The PDK used here is ASAP7 with modified .lib files: the timing, capacitance and power values were changed, while the .lef, .gds and wire RC files are unchanged. All results below are for the modified .lib, and differ from what the original PDK gives.

[config.mk]
export PLATFORM = asap7
export DESIGN_NAME = mem_refill_arbiter
export DESIGN_NICKNAME = d
export VERILOG_FILES = /design/src/rtl/cpu_mem_pkg.sv /design/src/rtl/mem_arb_pick.sv /design/src/rtl/mem_refill_arbiter.sv
export SDC_FILE = /design/constraint.sdc
export NUM_CORES = 1
export LEC_CHECK = 0
export ABC_CLOCK_PERIOD_IN_PS = 116
export BC_NLDM_LIB_FILES = /design/modified/asap7sc7p5t_AO_RVT_FF_nldm_211120.lib /design/modified/asap7sc7p5t_INVBUF_RVT_FF_nldm_220122.lib /design/modified/asap7sc7p5t_OA_RVT_FF_nldm_211120.lib /design/modified/asap7sc7p5t_SIMPLE_RVT_FF_nldm_211120.lib /design/modified/asap7sc7p5t_SEQ_RVT_FF_nldm_220123.lib
export CAP_MARGIN = 20
export CORE_UTILIZATION = 50
export CORNER = BC
export DETAILED_ROUTE_END_ITERATION = 8
export DONT_BUFFER_PORTS = 1
export PLACE_DENSITY = 0.68
export SLEW_MARGIN = 20
export SYNTH_ARGS = -nofsm -noshare
export SYNTH_HDL_FRONTEND = slang
export SYNTH_HIERARCHICAL = 1
export SYNTH_MINIMUM_KEEP_SIZE = 0
export SYNTH_SLANG_ARGS = --single-unit
[constraint.sdc]
# times in ps, capacitances in fF
create_clock -name clk -period 116 [get_ports clk]
set_input_delay 11.6 -clock clk [delete_from_list [all_inputs] [get_ports clk]]
set_output_delay 11.6 -clock clk [all_outputs]
set_load 10 [all_outputs]
[src/rtl/cpu_mem_pkg.sv]
// Shared types and helpers for the cache-to-main-memory refill path.
package cpu_mem_pkg;

  typedef enum logic [1:0] {IDLE, XFER, DONE} state_t;

  typedef enum logic {OWN_D = 1'b0, OWN_I = 1'b1} owner_t;

  // Clears the word-in-line and byte offset bits of a line address.
  function automatic logic [31:0] line_base(input logic [31:0] addr, input int line_words);
    logic [31:0] mask;
    mask = 32'(line_words) * 32'd4 - 32'd1;
    return addr & ~mask;
  endfunction

endpackage

[src/rtl/mem_arb_pick.sv]
// Two-way requester chooser: fixed D priority or round-robin against the last grant.
module mem_arb_pick
  import cpu_mem_pkg::*;
#(
  parameter bit DCACHE_PRIO = 1'b1
) (
  input  logic   d_req,
  input  logic   i_req,
  input  owner_t last_grant,
  output logic   grant_valid,
  output owner_t grant_owner
);

  always_comb begin
    grant_valid = d_req | i_req;
    grant_owner = OWN_D;
    if (d_req && i_req) begin
      // A tie in round-robin mode goes to whoever was not served last.
      if (!DCACHE_PRIO && last_grant == OWN_D) grant_owner = OWN_I;
    end else if (i_req) begin
      grant_owner = OWN_I;
    end
  end

endmodule

[src/rtl/mem_refill_arbiter.sv]
// Shares one word-wide memory port between the D-cache miss engine and I-fetch refill,
// moving one full line per grant and signalling completion with a one-cycle done pulse.
module mem_refill_arbiter
  import cpu_mem_pkg::*;
#(
  parameter int LINE_WORDS  = 8,
  parameter bit DCACHE_PRIO = 1'b1
) (
  input  logic        clk,
  input  logic        rst,
  input  logic        d_req,
  input  logic        d_we,
  input  logic [31:0] d_addr,
  input  logic [31:0] d_wdata,
  output logic        d_wready,
  output logic [31:0] d_rdata,
  output logic        d_rvalid,
  output logic        d_done,
  input  logic        i_req,
  input  logic [31:0] i_addr,
  output logic [31:0] i_rdata,
  output logic        i_rvalid,
  output logic        i_done,
  output logic        mem_req,
  output logic        mem_we,
  output logic [31:0] mem_addr,
  output logic [31:0] mem_wdata,
  input  logic [31:0] mem_rdata,
  input  logic        mem_ack,
  output logic        busy
);

  localparam int BEAT_W = $clog2(LINE_WORDS);

  state_t              state;
  owner_t              owner;
  owner_t              last_grant;
  logic                owner_we;
  logic [31:0]         base;
  logic [BEAT_W-1:0]   beat;
  logic                grant_valid;
  owner_t              grant_owner;

  mem_arb_pick #(
    .DCACHE_PRIO(DCACHE_PRIO)
  ) u_pick (
    .d_req      (d_req),
    .i_req      (i_req),
    .last_grant (last_grant),
    .grant_valid(grant_valid),
    .grant_owner(grant_owner)
  );

  always_ff @(posedge clk or negedge rst) begin
    if (!rst) begin
      state      <= IDLE;
      owner      <= OWN_D;
      last_grant <= OWN_I;
      owner_we   <= 1'b0;
      base       <= '0;
      beat       <= '0;
    end else begin
      case (state)
        IDLE: begin
          if (grant_valid) begin
            owner    <= grant_owner;
            owner_we <= (grant_owner == OWN_D) && d_we;
            base     <= line_base((grant_owner == OWN_D) ? d_addr : i_addr, LINE_WORDS);
            beat     <= '0;
            state    <= XFER;
          end
        end
        XFER: begin
          if (mem_ack) begin
            beat <= beat + 1'b1;
            if (beat == BEAT_W'(LINE_WORDS - 1)) state <= DONE;
          end
        end
        DONE: begin
          last_grant <= owner;
          state      <= IDLE;
        end
        default: state <= IDLE;
      endcase
    end
  end

  logic xfer;
  logic ack;
  logic own_d;

  assign xfer  = (state == XFER);
  assign ack   = xfer && mem_ack;
  assign own_d = (owner == OWN_D);

  // The beat index fills the offset bits directly, so the address wraps inside the line.
  assign mem_req   = xfer;
  assign mem_we    = xfer && owner_we;
  assign mem_addr  = xfer ? (base | {{(30 - BEAT_W){1'b0}}, beat, 2'b00}) : 32'h0;
  assign mem_wdata = (xfer && own_d) ? d_wdata : 32'h0;

  assign d_wready = ack && owner_we;
  assign d_rvalid = ack && own_d && !owner_we;
  assign i_rvalid = ack && !own_d;
  assign d_rdata  = d_rvalid ? mem_rdata : 32'h0;
  assign i_rdata  = i_rvalid ? mem_rdata : 32'h0;

  assign d_done = (state == DONE) && own_d;
  assign i_done = (state == DONE) && !own_d;
  assign busy   = (state != IDLE);

endmodule

[asap7_excerpts/config.mk]
# From asap7/config.mk (excerpt)
# The design's config.mk overrides what is set with ?=.
export DONT_USE_CELLS          = *x1p*_ASAP7* *xp*_ASAP7*
export DONT_USE_CELLS          += SDF* ICG*
export IO_PLACER_H             ?= M4
export IO_PLACER_V             ?= M5
export PLACE_DENSITY ?= 0.60
export MIN_ROUTING_LAYER       ?= M2
export MIN_CLK_ROUTING_LAYER   ?= M4
export MAX_ROUTING_LAYER       ?= M7
[asap7_excerpts/tech.lef]
# From asap7/lef/asap7_tech_1x_201209.lef (excerpt)
LAYER M1
  TYPE ROUTING ;
  DIRECTION VERTICAL ;
  PITCH 0.036 ;
  WIDTH 0.018 ;
END M1
LAYER M2
  TYPE ROUTING ;
  DIRECTION HORIZONTAL ;
  WIDTH 0.018 ;
  PITCH 0.045 0.036 ;
END M2
LAYER M3
  TYPE ROUTING ;
  DIRECTION VERTICAL ;
  PITCH 0.036 ;
  WIDTH 0.018 ;
END M3
LAYER M4
  TYPE ROUTING ;
  DIRECTION HORIZONTAL ;
  PITCH 0.048 ;
  WIDTH 0.024 ;
END M4
LAYER M5
  TYPE ROUTING ;
  DIRECTION VERTICAL ;
  PITCH 0.048 ;
  WIDTH 0.024 ;
END M5
LAYER M6
  TYPE ROUTING ;
  DIRECTION HORIZONTAL ;
  PITCH 0.064 ;
  WIDTH 0.032 ;
END M6
LAYER M7
  TYPE ROUTING ;
  DIRECTION VERTICAL ;
  PITCH 0.064 ;
  WIDTH 0.032 ;
  TYPE ROUTING ;
  DIRECTION VERTICAL ;
END M7
# From asap7/lef/asap7sc7p5t_28_R_1x_220121a.lef (excerpt)
SITE asap7sc7p5t
  CLASS CORE ;
  SIZE 0.054 BY 0.270 ;
END asap7sc7p5t
[asap7_excerpts/setRC.tcl]
# From asap7/setRC.tcl (excerpt)
# kohm/um and fF/um, for estimates until the routed wires are extracted.
set_layer_rc -layer M2 -resistance 4.62311E-02 -capacitance 1.84542E-01
set_layer_rc -layer M3 -resistance 3.63251E-02 -capacitance 1.53955E-01
set_layer_rc -layer M4 -resistance 2.03083E-02 -capacitance 1.89434E-01
set_layer_rc -layer M5 -resistance 1.93005E-02 -capacitance 1.71593E-01
set_layer_rc -layer M6 -resistance 1.18619E-02 -capacitance 1.76146E-01
set_layer_rc -layer M7 -resistance 1.25311E-02 -capacitance 1.47030E-01
set_wire_rc -signal -resistance 3.23151E-02 -capacitance 1.73323E-01
set_wire_rc -clock -resistance 5.13971E-02 -capacitance 1.44549E-01
[asap7_excerpts/modified/cells.lib]
/* modified .lib: these are not the original PDK's values */
/* Excerpt of the modified library that the flow read. It holds, for a selection of cell families,
   the type with the most instances after synthesis of run 1. It also covers part of the worst setup
   path after layout of run 1. Some of that path's arcs have their delay table, with only the index
   points near the path's slews and loads. Further tables are examples, with their first few index
   points only. Units and nominal conditions, the same in each file, are given once. Other cells,
   attributes and tables are omitted. */
/* /design/modified/asap7sc7p5t_AO_RVT_FF_nldm_211120.lib (modified) */
library (asap7sc7p5t_AO_RVT_FF_nldm_211120) {
  delay_model : table_lookup;
  capacitive_load_unit (1,ff);
  leakage_power_unit : "1pW";
  time_unit : "1ps";
  voltage_unit : "1V";
  nom_voltage : 0.77;
  lu_table_template (delay_template_7x7_x1) {
    variable_1 : input_net_transition;
    variable_2 : total_output_net_capacitance;
  }
  power_lut_template (power_template_7x7_x1) {
    variable_1 : input_transition_time;
    variable_2 : total_output_net_capacitance;
  }
  cell (AOI21x1_ASAP7_75t_R) {
    area : 0.11664;
    leakage_power () {
      value : 39.5884;
    }
    pin (Y) {
      direction : output;
      function : "(!A1 * !B) + (!A2 * !B)";
      max_capacitance : 23.04;
      timing () {
        related_pin : "A1";
        timing_sense : negative_unate;
        timing_type : combinational;
        cell_rise (delay_template_7x7_x1) {
          index_1 ("5, 10");
          index_2 ("0.36, 0.72");
          values ( \
            "5.84878, 6.86428", \
            "6.77018, 7.89911" \
          );
        }
      }
      internal_power () {
        related_pin : "B";
        when : "(!A1 * !A2)";
        rise_power (power_template_7x7_x1) {
          index_1 ("5, 10, 20");
          index_2 ("0.36, 0.72");
          values ( \
            "0.302064, 0.306511", \
            "0.296981, 0.299448", \
            "0.300928, 0.301811" \
          );
        }
      }
    }
    pin (A1) {
      direction : input;
      capacitance : 1.37617;
    }
    pin (A2) {
      direction : input;
      capacitance : 1.20964;
    }
    pin (B) {
      direction : input;
      capacitance : 1.3782;
    }
  }
}
/* /design/modified/asap7sc7p5t_INVBUF_RVT_FF_nldm_220122.lib (modified) */
library (asap7sc7p5t_INVBUF_RVT_FF_nldm_211120) {
  lu_table_template (delay_template_7x7_x1) {
    variable_1 : input_net_transition;
    variable_2 : total_output_net_capacitance;
  }
  cell (BUFx2_ASAP7_75t_R) {
    area : 0.0729;
    leakage_power () {
      value : 46.0987;
    }
    pin (Y) {
      direction : output;
      function : "A";
      max_capacitance : 92.16;
    }
    pin (A) {
      direction : input;
      capacitance : 0.617435;
    }
  }
  cell (BUFx3_ASAP7_75t_R) {
    area : 0.08748;
    pin (Y) {
      direction : output;
      function : "A";
      max_capacitance : 92.16;
      timing () {
        related_pin : "A";
        timing_sense : positive_unate;
        timing_type : combinational;
        cell_fall (delay_template_7x7_x1) {
          index_1 ("10, 20, 40");
          index_2 ("1.44, 2.88");
          values ( \
            "8.27352, 9.24048", \
            "10.1241, 11.0888", \
            "12.8741, 13.9161" \
          );
        }
      }
    }
    pin (A) {
      direction : input;
      capacitance : 0.742059;
    }
  }
  cell (BUFx6f_ASAP7_75t_R) {
    area : 0.1458;
    pin (Y) {
      direction : output;
      function : "A";
      max_capacitance : 184.32;
      timing () {
        related_pin : "A";
        timing_sense : positive_unate;
        timing_type : combinational;
        cell_rise (delay_template_7x7_x1) {
          index_1 ("5, 10, 20");
          index_2 ("11.52, 23.04");
          values ( \
            "9.48948, 12.7266", \
            "10.4144, 13.6502", \
            "11.9548, 15.2102" \
          );
        }
      }
    }
    pin (A) {
      direction : input;
      capacitance : 1.42648;
    }
  }
  cell (INVx1_ASAP7_75t_R) {
    area : 0.04374;
    leakage_power () {
      value : 28.7023;
    }
    pin (Y) {
      direction : output;
      function : "!A";
      max_capacitance : 46.08;
      timing () {
        related_pin : "A";
        timing_sense : negative_unate;
        timing_type : combinational;
        cell_rise (delay_template_7x7_x1) {
          index_1 ("5, 10, 20");
          index_2 ("0.72, 1.44, 2.88");
          values ( \
            "2.98587, 4.12121, 6.34439", \
            "3.83558, 5.088, 7.30116", \
            "5.03808, 6.70167, 9.32309" \
          );
        }
      }
    }
    pin (A) {
      direction : input;
      capacitance : 0.670042;
    }
  }
}
/* /design/modified/asap7sc7p5t_OA_RVT_FF_nldm_211120.lib (modified) */
library (asap7sc7p5t_OA_RVT_FF_nldm_211120) {
  lu_table_template (delay_template_7x7_x1) {
    variable_1 : input_net_transition;
    variable_2 : total_output_net_capacitance;
  }
  cell (OA211x2_ASAP7_75t_R) {
    area : 0.11664;
    leakage_power () {
      value : 68.1194;
    }
    pin (Y) {
      direction : output;
      function : "(A1 * B * C) + (A2 * B * C)";
      max_capacitance : 92.16;
      timing () {
        related_pin : "A1";
        timing_sense : positive_unate;
        timing_type : combinational;
        cell_rise (delay_template_7x7_x1) {
          index_1 ("5, 10");
          index_2 ("1.44, 2.88, 5.76");
          values ( \
            "19.7462, 22.6884, 27.5478", \
            "21.1943, 24.0389, 28.9216" \
          );
        }
      }
    }
    pin (A1) {
      direction : input;
      capacitance : 0.487049;
    }
    pin (A2) {
      direction : input;
      capacitance : 0.513377;
    }
    pin (B) {
      direction : input;
      capacitance : 0.393315;
    }
    pin (C) {
      direction : input;
      capacitance : 0.402535;
    }
  }
}
/* /design/modified/asap7sc7p5t_SIMPLE_RVT_FF_nldm_211120.lib (modified) */
library (asap7sc7p5t_SIMPLE_RVT_FF_nldm_250407) {
  lu_table_template (delay_template_7x7) {
    variable_1 : input_net_transition;
    variable_2 : total_output_net_capacitance;
  }
  power_lut_template (power_template_7x7) {
    variable_1 : input_transition_time;
    variable_2 : total_output_net_capacitance;
  }
  cell (AND2x2_ASAP7_75t_R) {
    area : 0.08748;
    cell_leakage_power : 43.867;
    leakage_power () {
      value : 43.867;
    }
    pin (Y) {
      direction : output;
      function : "(A * B)";
      max_capacitance : 92.16;
      internal_power () {
        related_pin : "B";
        rise_power (power_template_7x7) {
          index_1 ("5, 10, 20");
          index_2 ("1.44, 2.88, 5.76");
          values ( \
            "0.375358, 0.387893, 0.399957", \
            "0.369682, 0.380639, 0.393924", \
            "0.362539, 0.369316, 0.383547" \
          );
        }
      }
    }
    pin (A) {
      direction : input;
      capacitance : 0.616424;
    }
    pin (B) {
      direction : input;
      capacitance : 0.628942;
    }
  }
  cell (AND2x4_ASAP7_75t_R) {
    area : 0.1458;
    pin (Y) {
      direction : output;
      function : "(A * B)";
      max_capacitance : 184.32;
      timing () {
        related_pin : "A";
        timing_sense : positive_unate;
        timing_type : combinational;
        cell_rise (delay_template_7x7) {
          index_1 ("10, 20");
          index_2 ("5.76, 11.52, 23.04");
          values ( \
            "9.87437, 12.2905, 16.7299", \
            "10.8355, 13.2691, 17.7105" \
          );
        }
      }
    }
    pin (A) {
      direction : input;
      capacitance : 1.22984;
    }
    pin (B) {
      direction : input;
      capacitance : 1.18516;
    }
  }
  cell (NAND2x1_ASAP7_75t_R) {
    area : 0.08748;
    cell_leakage_power : 63.5298;
    leakage_power () {
      value : 63.5298;
    }
    pin (Y) {
      direction : output;
      function : "(!A) + (!B)";
      max_capacitance : 46.08;
      timing () {
        related_pin : "A";
        timing_sense : negative_unate;
        timing_type : combinational;
        cell_rise (delay_template_7x7) {
          index_1 ("5, 10, 20");
          index_2 ("0.72, 1.44, 2.88");
          values ( \
            "6.35905, 8.0009, 11.1924", \
            "7.70306, 9.35472, 12.568", \
            "10.0813, 12.0465, 15.3865" \
          );
        }
      }
    }
    pin (A) {
      direction : input;
      capacitance : 0.971082;
    }
    pin (B) {
      direction : input;
      capacitance : 0.972495;
    }
  }
  cell (NOR2x1_ASAP7_75t_R) {
    area : 0.08748;
    cell_leakage_power : 22.4777;
    leakage_power () {
      value : 22.4777;
    }
    pin (Y) {
      direction : output;
      function : "(!A * !B)";
      max_capacitance : 46.08;
    }
    pin (A) {
      direction : input;
      capacitance : 0.969602;
    }
    pin (B) {
      direction : input;
      capacitance : 0.982729;
    }
  }
  cell (NOR2x2_ASAP7_75t_R) {
    area : 0.1458;
    pin (Y) {
      direction : output;
      function : "(!A * !B)";
      max_capacitance : 92.16;
      timing () {
        related_pin : "A";
        timing_sense : negative_unate;
        timing_type : combinational;
        cell_rise (delay_template_7x7) {
          index_1 ("10, 20");
          index_2 ("2.88, 5.76, 11.52");
          values ( \
            "6.51742, 8.97956, 13.8358", \
            "7.78057, 10.513, 15.4151" \
          );
        }
      }
    }
    pin (A) {
      direction : input;
      capacitance : 1.8764;
    }
    pin (B) {
      direction : input;
      capacitance : 1.98166;
    }
  }
  cell (OR3x1_ASAP7_75t_R) {
    area : 0.08748;
    cell_leakage_power : 42.956;
    leakage_power () {
      value : 42.956;
    }
    pin (Y) {
      direction : output;
      function : "(A) + (B) + (C)";
      max_capacitance : 46.08;
    }
    pin (A) {
      direction : input;
      capacitance : 0.869414;
    }
    pin (B) {
      direction : input;
      capacitance : 0.815539;
    }
    pin (C) {
      direction : input;
      capacitance : 0.859536;
    }
  }
  cell (OR3x2_ASAP7_75t_R) {
    area : 0.10206;
    pin (Y) {
      direction : output;
      function : "(A) + (B) + (C)";
      max_capacitance : 92.16;
      timing () {
        related_pin : "A";
        timing_sense : positive_unate;
        timing_type : combinational;
        cell_fall (delay_template_7x7) {
          index_1 ("5, 10");
          index_2 ("2.88, 5.76, 11.52");
          values ( \
            "22.3219, 26.435, 33.3362", \
            "23.3749, 27.4894, 34.3903" \
          );
        }
      }
    }
    pin (A) {
      direction : input;
      capacitance : 0.870579;
    }
    pin (B) {
      direction : input;
      capacitance : 0.815468;
    }
    pin (C) {
      direction : input;
      capacitance : 0.855733;
    }
  }
  cell (TIEHIx1_ASAP7_75t_R) {
    area : 0.04374;
    cell_leakage_power : 0.614041;
    leakage_power () {
      value : 0.614041;
    }
    pin (H) {
      direction : output;
      function : "1";
    }
  }
}
/* /design/modified/asap7sc7p5t_SEQ_RVT_FF_nldm_220123.lib (modified) */
library (asap7sc7p5t_SEQ_RVT_FF_nldm_220123) {
  lu_table_template (delay_template_7x7) {
    variable_1 : input_net_transition;
    variable_2 : total_output_net_capacitance;
  }
  power_lut_template (passive_power_template_7x1) {
    variable_1 : input_transition_time;
  }
  cell (DFFASRHQNx1_ASAP7_75t_R) {
    area : 0.37908;
    leakage_power () {
      value : 95.3355;
    }
    pin (QN) {
      direction : output;
      function : "IQN";
      max_capacitance : 46.08;
      timing () {
        related_pin : "CLK";
        timing_sense : non_unate;
        timing_type : rising_edge;
        cell_fall (delay_template_7x7) {
          index_1 ("10, 20");
          index_2 ("1.44, 2.88");
          values ( \
            "37.3603, 42.9821", \
            "39.8488, 45.4782" \
          );
        }
      }
    }
    pin (CLK) {
      direction : input;
      capacitance : 0.568562;
      internal_power () {
        when : "(!D * !RESETN * !SETN * !QN)";
        rise_power (passive_power_template_7x1) {
          index_1 ("5, 10");
          values ( \
            "0.19401, 0.191203" \
          );
        }
      }
    }
    pin (D) {
      direction : input;
      capacitance : 0.704475;
    }
    pin (RESETN) {
      direction : input;
      capacitance : 0.907287;
    }
    pin (SETN) {
      direction : input;
      capacitance : 1.31584;
    }
    ff (IQN,IQNN) {
      clear : "!SETN";
      clocked_on : "CLK";
      next_state : "!D";
      preset : "!RESETN";
    }
  }
}
The following results are with the modified .lib, not the original.
# --- Use of the excerpt's cells after synthesis of run 1 ---
synth_cells_by_type:
  columns: ["cell", "count", "total_area_um2"]
  rows:
  - ["AND2x2", 97, 8.486]
  - ["INVx1", 36, 1.575]
  - ["DFFASRHQNx1", 35, 13.268]
  - ["NOR2x1", 35, 3.062]
  - ["NAND2x1", 29, 2.537]
  - ["AOI21x1", 28, 3.266]
  - ["OA211x2", 28, 3.266]
  - ["BUFx2", 21, 1.531]
  - ["BUFx3", 4, 0.350]
  - ["OR3x1", 4, 0.350]
  - ["BUFx6f", 2, 0.292]
  - ["TIEHIx1", 1, 0.044]
  - ["other types (13)", 24, 2.464]
  - ["all cells", 344, 40.489]

# --- Cell delays on the worst setup path of the routed design of run 1 ---
# With extracted wires. A load is pins plus wire; the timer also models wire resistance, so a delay can differ from the table's value at that load.
layout_path_start:
  kind: "flip-flop to output port"
  launch_clk_at_ps: 23.0
layout_arcs:
  columns: ["cell", "pins", "edges", "input_wire_delay_ps", "input_transition_ps", "fanout", "output_load_fF", "cell_delay_ps", "t_out_ps"]
  rows:
  - ["DFFASRHQNx1", "CLK to QN", "rise to fall", 0.0, 16.4, 2, 1.73, 40.0, 63.0]
  - ["BUFx3", "A to Y", "fall to fall", 0.1, 18.6, 2, 1.79, 10.1, 73.2]
  - ["OR3x2", "A to Y", "fall to fall", 0.1, 4.1, 2, 3.04, 22.3, 95.5]
  - ["NOR2x2", "A to Y", "fall to rise", 0.3, 12.6, 5, 6.87, 10.0, 105.8]
  - ["BUFx6f", "A to Y", "rise to rise", 0.1, 16.2, 12, 16.94, 12.3, 118.2]
  - ["AND2x4", "A to Y", "rise to rise", 1.2, 13.8, 1, 11.03, 10.4, 129.8]
layout_capture:
  arrival_time_ps: 133.2
  required_ps: 104.4
  slack_ps: -28.8

The following results are with the modified .lib, not the original.
==> results of run 1 <==
[flip-flops by register name (all words and copies together), names as in the netlist]
register / count
beat: 3
owner: 1
base: 27
state: 2
owner_we: 1
[through the flow]
stage	worst slack, ps	std cells	hold WS (ps)
finish	-28.84	523	1.451
global route	-31.63	523	0.2593
CTS	-26.10	515	1.541
detailed placement	-8.778	478	-2.547
global placement	-7.905	478	-2.462
floorplan	-12.41	375	-3.444
[per-layer routing]
layer / vias to the layer above / routed length, µm / part of all wire (%) / global-route usage [%]
M1: 1258 / - / - / -
M2: 1802 / 393 / 30 / 22.53
M3: 348 / 622 / 47 / 24.85
M4: 137 / 199 / 15 / 8.175
M5: 0 / 116 / 8.7 / 6.660
M6: 0 / 0 / 0 / 0
M7: - / 0 / 0 / 0
[final cells by class]
class | count | share of cell area, %
Multi-Input combinational cell | 240 | 47.48
Clock buffer | 8 | 1.107
Sequential cell | 34 | 19.97
Timing Repair Buffer | 105 | 23.54
Inverter | 36 | 2.575
Tie cell | 36 | 2.440
Tap cell | 64 | 2.891
[cell usage in the layout, fill, tap and decap left out, drive strengths merged]
cell,n
AND2,97
AND3,8
AO21,2
AO32,1
AOI21,27
BUF,113
DFFASRHQN,34
INV,36
NAND2,30
NOR2,35
NOR3,1
OA211,28
OAI21,2
OR2,4
OR3,5
TIEHI,34
TIELO,2
[worst register-to-register path, stage delays in order (launching register included)]
cell and delay (ps):
DFFASRHQNx1 44, BUFx3 12, BUFx4f 8, BUFx6f 7, NAND2x2 8, OR2x6 16, AO32x1 19, AO21x2 16
[what timing repair did]
item / CTS / global route
hold buffers: 3 / 1
setup buffers: 14 / 8
endpoints found under the setup margin: 161 / 168
cloned: 12 / 3
endpoints found under the hold margin: 35 / 1
pin swaps: 62 / 58
resized for setup: 154 / 43
[final timing paths]
| path | start | end | slack (ps) | depth (start not counted) |
|---|---|---|---|---|
| min reg2reg | base[18] | base[18] | 37 | 1 |
| max in group asynchronous | rst | base[22] | 87 | 3 |
| max reg2reg | state[1] | beat[2] | -24 | 7 |
| min in group asynchronous | rst | base[14] | 6 | 3 |
| min | d_addr[13] | base[13] | 1 | 3 |
| max | state[0] | i_rdata[10] | -29 | 5 |
[power by group through the flow]
stage	Combinational [mW]	Sequential, mW	Clock, mW
2_1_floorplan	3.48	0.644	0
3_3_place_gp	4.11	0.635	0
3_5_place_dp	4.12	0.640	0
4_1_cts	5.16	0.648	0.275
5_1_grt	5.55	0.680	0.291
6_report	5.44	0.667	0.277
==> results by group, run 1 <==
Synthesis
  • Mapped Area: between 30 and 40 µm²
  • Synth warn: 33
  • Cells after Synth: 341
  • Syn Area/Cell: 0.1172 µm²

STA
  • Final Max Slew Viols: 0
  • Slack of the critical path: -28.84 ps
  • TNS Setup: -3928 ps
  • Final period utilization: 124.9%
  • Least-Margin Pin Slew: slightly above 80 ps
  • Rel. slew slack: between 70% and 80%
  • Minimum clock period: between 100 and 150 ps
  • Clk_skew: 2.507 ps
  • RSZ-0062 raised after global routing: yes
  • FMAX: ~7 GHz
  • Finish-stage setup viols: 165
  • Final hold vios: 0

Route
  • Vias: 3545
  • DRC viols: 0
  • Antenna viol nets, final: 0
  • Routed len/inst: around 2.5 µm
  • Initial DRT Pass Iterations: 4
  • Initial drt markers: 60
  • Final wirelength: ~1300 µm
  • Vias per cell: 6.778

Die
  • Core area: 76.98 µm²
  • Die area: about 120 µm²
  • Initial cell density of the core: roughly 52%
  • Die W: 10.94 µm
  • Row cnt: 32
  • I/O pin count: 270
  • DIE HEIGHT: about 11 µm

Critical path
  • Setup Crit Path Kind: flop to primary output
  • CP required: around 100 ps
  • Critical path cell sequence: BUFx3, OR3x2, NOR2x2, BUFx6f, AND2x4
  • Slowest CP cell: DFFASRHQNx1
  • Bufs and invs on worst path: 2
  • Critical path capture point type: primary output
  • Max incr delay on CP: about 40 ps
  • Arr. time, crit path: 133 ps
  • CP delay by family, top: simple AND/OR/NAND/NOR gates
  • Crit path max fanout: 12
  • Setup crit start kind: flop

Clock tree
  • Clock Path Buffers: 2
  • CTS root buffer: BUFx2
  • CTS Buf Count: 5
  • CTS tree: done
  • CTS clk-pin slew, worst paths: between 15 and 20 ps
  • Worst-Skew Late Latency: 23 ps
  • Clock Sinks: 34
  • Clock H-tree levels: 2

Run status
  • Status: complete, but fails checks
  • Failing checks: setup timing

Final layout
  • Nets: 592
  • FF+latch area: 12.89 µm²
  • Ant. Diodes: 0
  • Area Growth Syn to Fin: 61.57%
  • Share of cells above drive strength 1: 60.35%
  • Final core occ: between 80% and 90%
  • Post-route design area: 64.55 µm²
  • Fill count: 317
  • Area taken by multi-input logic gates: roughly 31 µm²

Global route
  • Largest net degree at the start of global routing: 35
  • First-pass GRT wire length: about 1900 µm
  • Grt total ovfl: 0
  • Number of global-route vias before repair: 3480
  • GRT Overall Usage: between 10% and 20%

Power and ir drop
  • Max VDD drop: 0.02833 V
  • Clk pwr share: roughly 4.3%
  • Sw frac: 59.53%
  • Share of power burned in registers: 10.5%
  • Internal power: between 2 and 3 mW
  • Comb pwr share: 85.2%
  • Lkg Pwr: slightly below 30 nW
  • P_sw: around 3.8 mW
  • Pwr Density: 98840 nW/µm²
  • Total Power: 6.380 mW

Placement
  • HPWL Detailed: between 900 and 1000 µm
  • Final GP Congestion: around 0.53
  • PortBufs: 0
  • DP Area: 50.91 µm²

Run
  • Max-cap viol count: 0

Worst hold path
  • Worst Hold Class: primary input to flop
Note: power is estimated with default switching activity, not from simulation.
==> inputs of run 2 (changes only) <==
- CELL_PAD_IN_SITES_DETAIL_PLACEMENT: unset -> 0
- CELL_PAD_IN_SITES_GLOBAL_PLACEMENT: unset -> 2
- CORE_UTILIZATION: 50 -> 30
- GPL_ROUTABILITY_DRIVEN: unset -> 0
- PLACE_DENSITY: 0.68 -> 0.76
The following results are with the modified .lib, not the original.
==> results by group, run 2 (same netlist as run 1, synthesis figures left out) <==
Run status
  • Status: complete, but fails checks
  • Failing checks: hold timing, setup timing

Clock tree
  • CTS Buf Count: 5
  • Worst-Skew Late Latency: 25 ps
  • Clock H-tree levels: 2
  • CTS clk-pin slew, worst paths: roughly 11 ps
  • CTS root buffer: BUFx4
  • CTS tree: done
  • Clock Sinks: 34
  • Clock Path Buffers: 2

Route
  • Final wirelength: 1259 µm
  • Initial DRT Pass Iterations: 5
  • Routed len/inst: 2.327 µm
  • Initial drt markers: 54
  • Vias per cell: between 6 and 7
  • Antenna viol nets, final: 0
  • Vias: 3477
  • DRC viols: 0

Final layout
  • Reg with most FFs: base
  • Post-route design area: 66.56 µm²
  • Nets: slightly below 600
  • Max FFs per register: 27
  • Share of cells above drive strength 1: 62.58%
  • Final core occ: 51.03%
  • Ant. Diodes: 0
  • Most frequent cells in the layout: 96 x AND2x4, 68 x BUFx6f, 34 x DFFASRHQNx1, 34 x TIEHIx1, 33 x INVx1
  • Commonest non-fill, non-tap cell in the layout: AND2x4
  • Area Growth Syn to Fin: 66.61%
  • Fill count: 648
  • Biggest regs: base (27), beat (3), state (2)

STA
  • TNS Setup: -3969 ps
  • RSZ-0062 raised after global routing: yes
  • Slack of the critical path: -31.03 ps
  • Final Max Slew Viols: 0
  • Least-Margin Pin Slew: 79.30 ps
  • Minimum clock period: around 150 ps
  • Clk_skew: 1.470 ps
  • Rel. slew slack: 75.22%
  • Final period utilization: 126.8%
  • FMAX: 6.801 GHz
  • Final hold vios: 1
  • Finish-stage setup viols: 166
  • Final hold slack: -0.2354 ps

Power and ir drop
  • Lkg Pwr: 29.70 nW
  • Pwr Density: around 99000 nW/µm²
  • Max VDD drop: 0.03303 V

Critical path
  • Bufs and invs on worst path: 3
  • CP delay by family, top: simple AND/OR/NAND/NOR gates
  • Arr. time, crit path: 135 ps
  • Crit path max fanout: 6
  • Setup crit start kind: flop
  • CP required: around 100 ps
  • Critical path capture point type: primary output
  • Max incr delay on CP: 42 ps
  • Critical path cell sequence: INVx3, OR3x1, NOR2x2, BUFx6f, BUFx10, AND2x4
  • Slowest CP cell: DFFASRHQNx1
  • Setup Crit Path Kind: flop to primary output

Worst hold path
  • Worst Hold Class: primary input to async pin

Placement
  • DP Area: 51.47 µm²
  • HPWL Detailed: 938.2 µm
  • Pre-CTS WS: -9.799 ps
  • PortBufs: 0

Global route
  • GRT Overall Usage: 7.499%
  • First-pass GRT wire length: 1747 µm
  • Grt total ovfl: 0
  • Number of global-route vias before repair: 3425
  • Largest net degree at the start of global routing: 35

Die
  • Die area: 183.3 µm²
  • Die W: 13.54 µm
  • Initial cell density of the core: 30.63%
  • Row cnt: 42
  • DIE HEIGHT: roughly 14 µm
  • I/O pin count: 270
  • Core area: 130.4 µm²

Run
  • Max-cap viol count: 0
[run 2: layout make-up]
| type | instances | area [µm²] | share of cell area (%) |
|---|---|---|---|
| clock inverter | 1 | 0.07290 | 0.1095 |
| timing repair buffer | 103 | 15.51 | 23.31 |
| clock buffer | 7 | 1.064 | 1.599 |
| inverter | 36 | 1.662 | 2.497 |
| tie | 36 | 1.575 | 2.366 |
| multi-input combinational | 240 | 31.33 | 47.08 |
| tap | 84 | 2.449 | 3.680 |
| sequential | 34 | 12.89 | 19.36 |
[run 2: timing repair]
| action | in CTS | in global routing |
|---|---|---|
| pin swaps | 81 | 60 |
| endpoints found under the hold margin | 35 | 3 |
| resized for setup | 180 | 29 |
| hold buffers | 3 | 3 |
| setup buffers | 13 | 8 |
| endpoints found under the setup margin | 164 | 166 |
| cloned | 10 | 6 |
[run 2: stage by stage]
stage	hold slack (ps)	instances	power (mW)
2_1_floorplan	-3.444	375	4.120
3_3_place_gp	-2.362	495	4.748
3_5_place_dp	-2.442	495	4.762
4_1_cts	0.05438	529	6.384
5_1_grt	0.04124	541	6.735
6_report	-0.2354	541	6.573
[run 2: layer usage]
layer  share of wire (%)  track usage [%]  up-vias  wire, µm
M6                     0                0        0         0
M7                     0                0        -         0
M2                    33            13.97     1794       412
M5                   6.9            3.093        0        87
M1                     -                -     1253         -
M4                    17            5.675      102       213
M3                    43            14.37      328       546
[run 2: report_power, final]
part,total [mW],switching (mW),internal [mW],leakage (nW)
registers,0.692,0.248,0.444,2.07
clock network,0.398,0.176,0.223,0.533
logic,5.48,3.40,2.08,27.1
[run 2: final timing paths]
path,from,to,slack [ps],depth (start not counted)
setup / recovery,state[1],i_rdata[13],-31,6
hold / removal,rst,base[30],-0.2,2
setup reg to reg,state[1],owner_we,-27,9
hold reg to reg,base[11],base[11],40,1
max in group asynchronous,rst,base[22],98,2
min in group clk,d_addr[5],base[5],0.2,3
==> inputs of run 3 (changes only) <==
- CORE_ASPECT_RATIO: unset -> 1.5
- GPL_TIMING_DRIVEN: unset -> 0
The following results are with the modified .lib, not the original.
==> results by group, run 3 (same netlist as run 1, synthesis figures left out) <==
Run status
  • Status: complete, but fails checks
  • Failing checks: setup timing

STA
  • Clk_skew: 1.369 ps
  • Final hold vios: 0
  • Final Max Slew Viols: 0
  • Rel. slew slack: 69.83%
  • Final hold slack: around 0.48 ps
  • RSZ-0062 raised after global routing: yes
  • Least-Margin Pin Slew: 96.55 ps
  • Finish-stage setup viols: 163
  • Slack of the critical path: -30.95 ps
  • Minimum clock period: 147.0 ps
  • Final period utilization: 126.7%
  • FMAX: about 7 GHz

Critical path
  • Crit path max fanout: 7
  • Arr. time, crit path: 135 ps
  • Setup Crit Path Kind: flop to primary output
  • R2R Setup Slk: -30 ps
  • Critical path capture point type: primary output
  • CP required: around 100 ps
  • Setup crit start kind: flop

Power and ir drop
  • Clk pwr share: 5.2%
  • Comb pwr share: a little over four fifths
  • Total Power: between 6 and 7 mW
  • Internal power: 2.383 mW
  • Sw frac: approximately 61%
  • Max VDD drop: between 0.02 and 0.025 V
  • P_sw: 3.744 mW
  • Lkg Pwr: 28.57 nW
  • Share of power burned in registers: 11.4%
  • Pwr Density: 95020 nW/µm²

Route
  • M3 WL post-DR: 625 µm
  • Final wirelength: roughly 1300 µm
  • M2 wire length: 379 µm
  • Antenna viol nets, final: 0
  • Vias per cell: around 6
  • Vias: 3299
  • Initial DRT Pass Iterations: 2
  • M4 WL: 169 µm
  • Initial drt markers: 43
  • Routed len/inst: around 2.3 µm
  • DRC viols: 0

Clock tree
  • Clock Sinks: 34
  • Clock H-tree levels: 2
  • CTS root buffer: BUFx4
  • Clock Path Buffers: 2
  • Worst-Skew Late Latency: 25 ps
  • CTS clk-pin slew, worst paths: 11 ps
  • CTS tree: done
  • CTS Buf Count: 5

Worst hold path
  • Worst Hold Class: primary input to async pin

Final layout
  • Max FFs per register: 27
  • Biggest regs: base (27), beat (3), state (2)
  • Final Non-Filler Cells: 550
  • Ant. Diodes: 0
  • Share of cells above drive strength 1: 61.43%
  • Reg with most FFs: base
  • Nets: between 500 and 600
  • Most frequent cells in the layout: 95 x AND2x4, 38 x BUFx6f, 34 x DFFASRHQNx1, 34 x TIEHIx1, 33 x INVx1
  • Area Growth Syn to Fin: 61.42%
  • Commonest non-fill, non-tap cell in the layout: AND2x4
  • Fill count: 653

Die
  • I/O pin count: 270
  • Initial cell density of the core: 30.28%
  • DIE HEIGHT: 16.13 µm
  • Core area: 131.9 µm²
  • Row cnt: 52
  • Die W: between 10 and 15 µm
  • Die area: 184.3 µm²

Placement
  • PortBufs: 0
  • Dpl cells: 479
  • HPWL Detailed: 1004 µm

Global route
  • M2 usage: 13.74%
  • Number of global-route vias before repair: roughly 3.3k
  • M4 usage: 4.885%
  • Largest net degree at the start of global routing: 35
  • GRT Overall Usage: 8.114%
  • M3 Use GR: 16.86%
  • Grt total ovfl: 0
  • Most used routing layer: M3
  • First-pass GRT wire length: 1883 µm

Run
  • Max-cap viol count: 0
run 3: final cells by class:
| type | count | area (µm²) | share of cell area (%) |
|---|---|---|---|
| tap | 104 | 3.033 | 4.703 |
| tie | 36 | 1.575 | 2.442 |
| inverter | 36 | 1.691 | 2.623 |
| multi-input combinational | 240 | 31.07 | 48.18 |
| buffer | 25 | 3.630 | 5.630 |
| sequential | 34 | 12.89 | 19.99 |
| clock buffer | 8 | 0.8602 | 1.334 |
| timing repair buffer | 67 | 9.739 | 15.10 |
run 3: path summary, 6_finish.rpt:
path                                  from          end  depth (start not counted)
worst max register to register    state[1]      beat[2]                          7
max in group asynchronous              rst     base[20]                          3
worst min register to register    base[17]     base[17]                          1
min in group clk                d_addr[26]     base[26]                          3
worst max-delay path              state[1]  d_rdata[25]                          6
worst min-delay path                   rst     base[31]                          3
run 3: repair_timing:
item	CTS	global route
gates cloned	9	1
hold buffers	4	2
setup buffers	31	27
pin swaps	43	31
endpoints found under the hold margin	35	5
endpoints found under the setup margin	165	166
resized for setup	132	44
run 3: worst max-delay path, stage by stage (launching register included):
cell and delay, ps:
DFFASRHQNx1 38, BUFx6f 9, BUFx6f 7, AND3x4 12, AND3x4 17, BUFx12f 10, AND2x4 11
run 3: layer usage:
metal	vias to the layer above	part of all wire, %
M6	0	0
M2	1653	29
M3	300	49
M5	0	8.6
M4	115	13
M1	1231	-
M7	-	0
run 3: power groups by stage:
stage,clock (mW),combinational (mW),sequential [mW]
finish,0.319,5.11,0.700
global route,0.338,5.24,0.716
CTS,0.328,4.75,0.704
detailed placement,0,3.66,0.671
global placement,0,3.65,0.666
floorplan,0,3.48,0.644
run 3: through the flow:
step                      utilization [%]  area [µm²]  TNS, ps  setup WS, ps
final                               48.88       64.49    -4095        -30.95
after CTS                           45.98       60.65    -3966        -33.63
after floorplan                         -       45.66   -299.3        -12.41
after global routing                48.88       64.49    -4756        -34.28
after global placement              36.91       48.70   -817.5        -16.82
after detailed placement            36.91       48.70   -908.0        -18.20
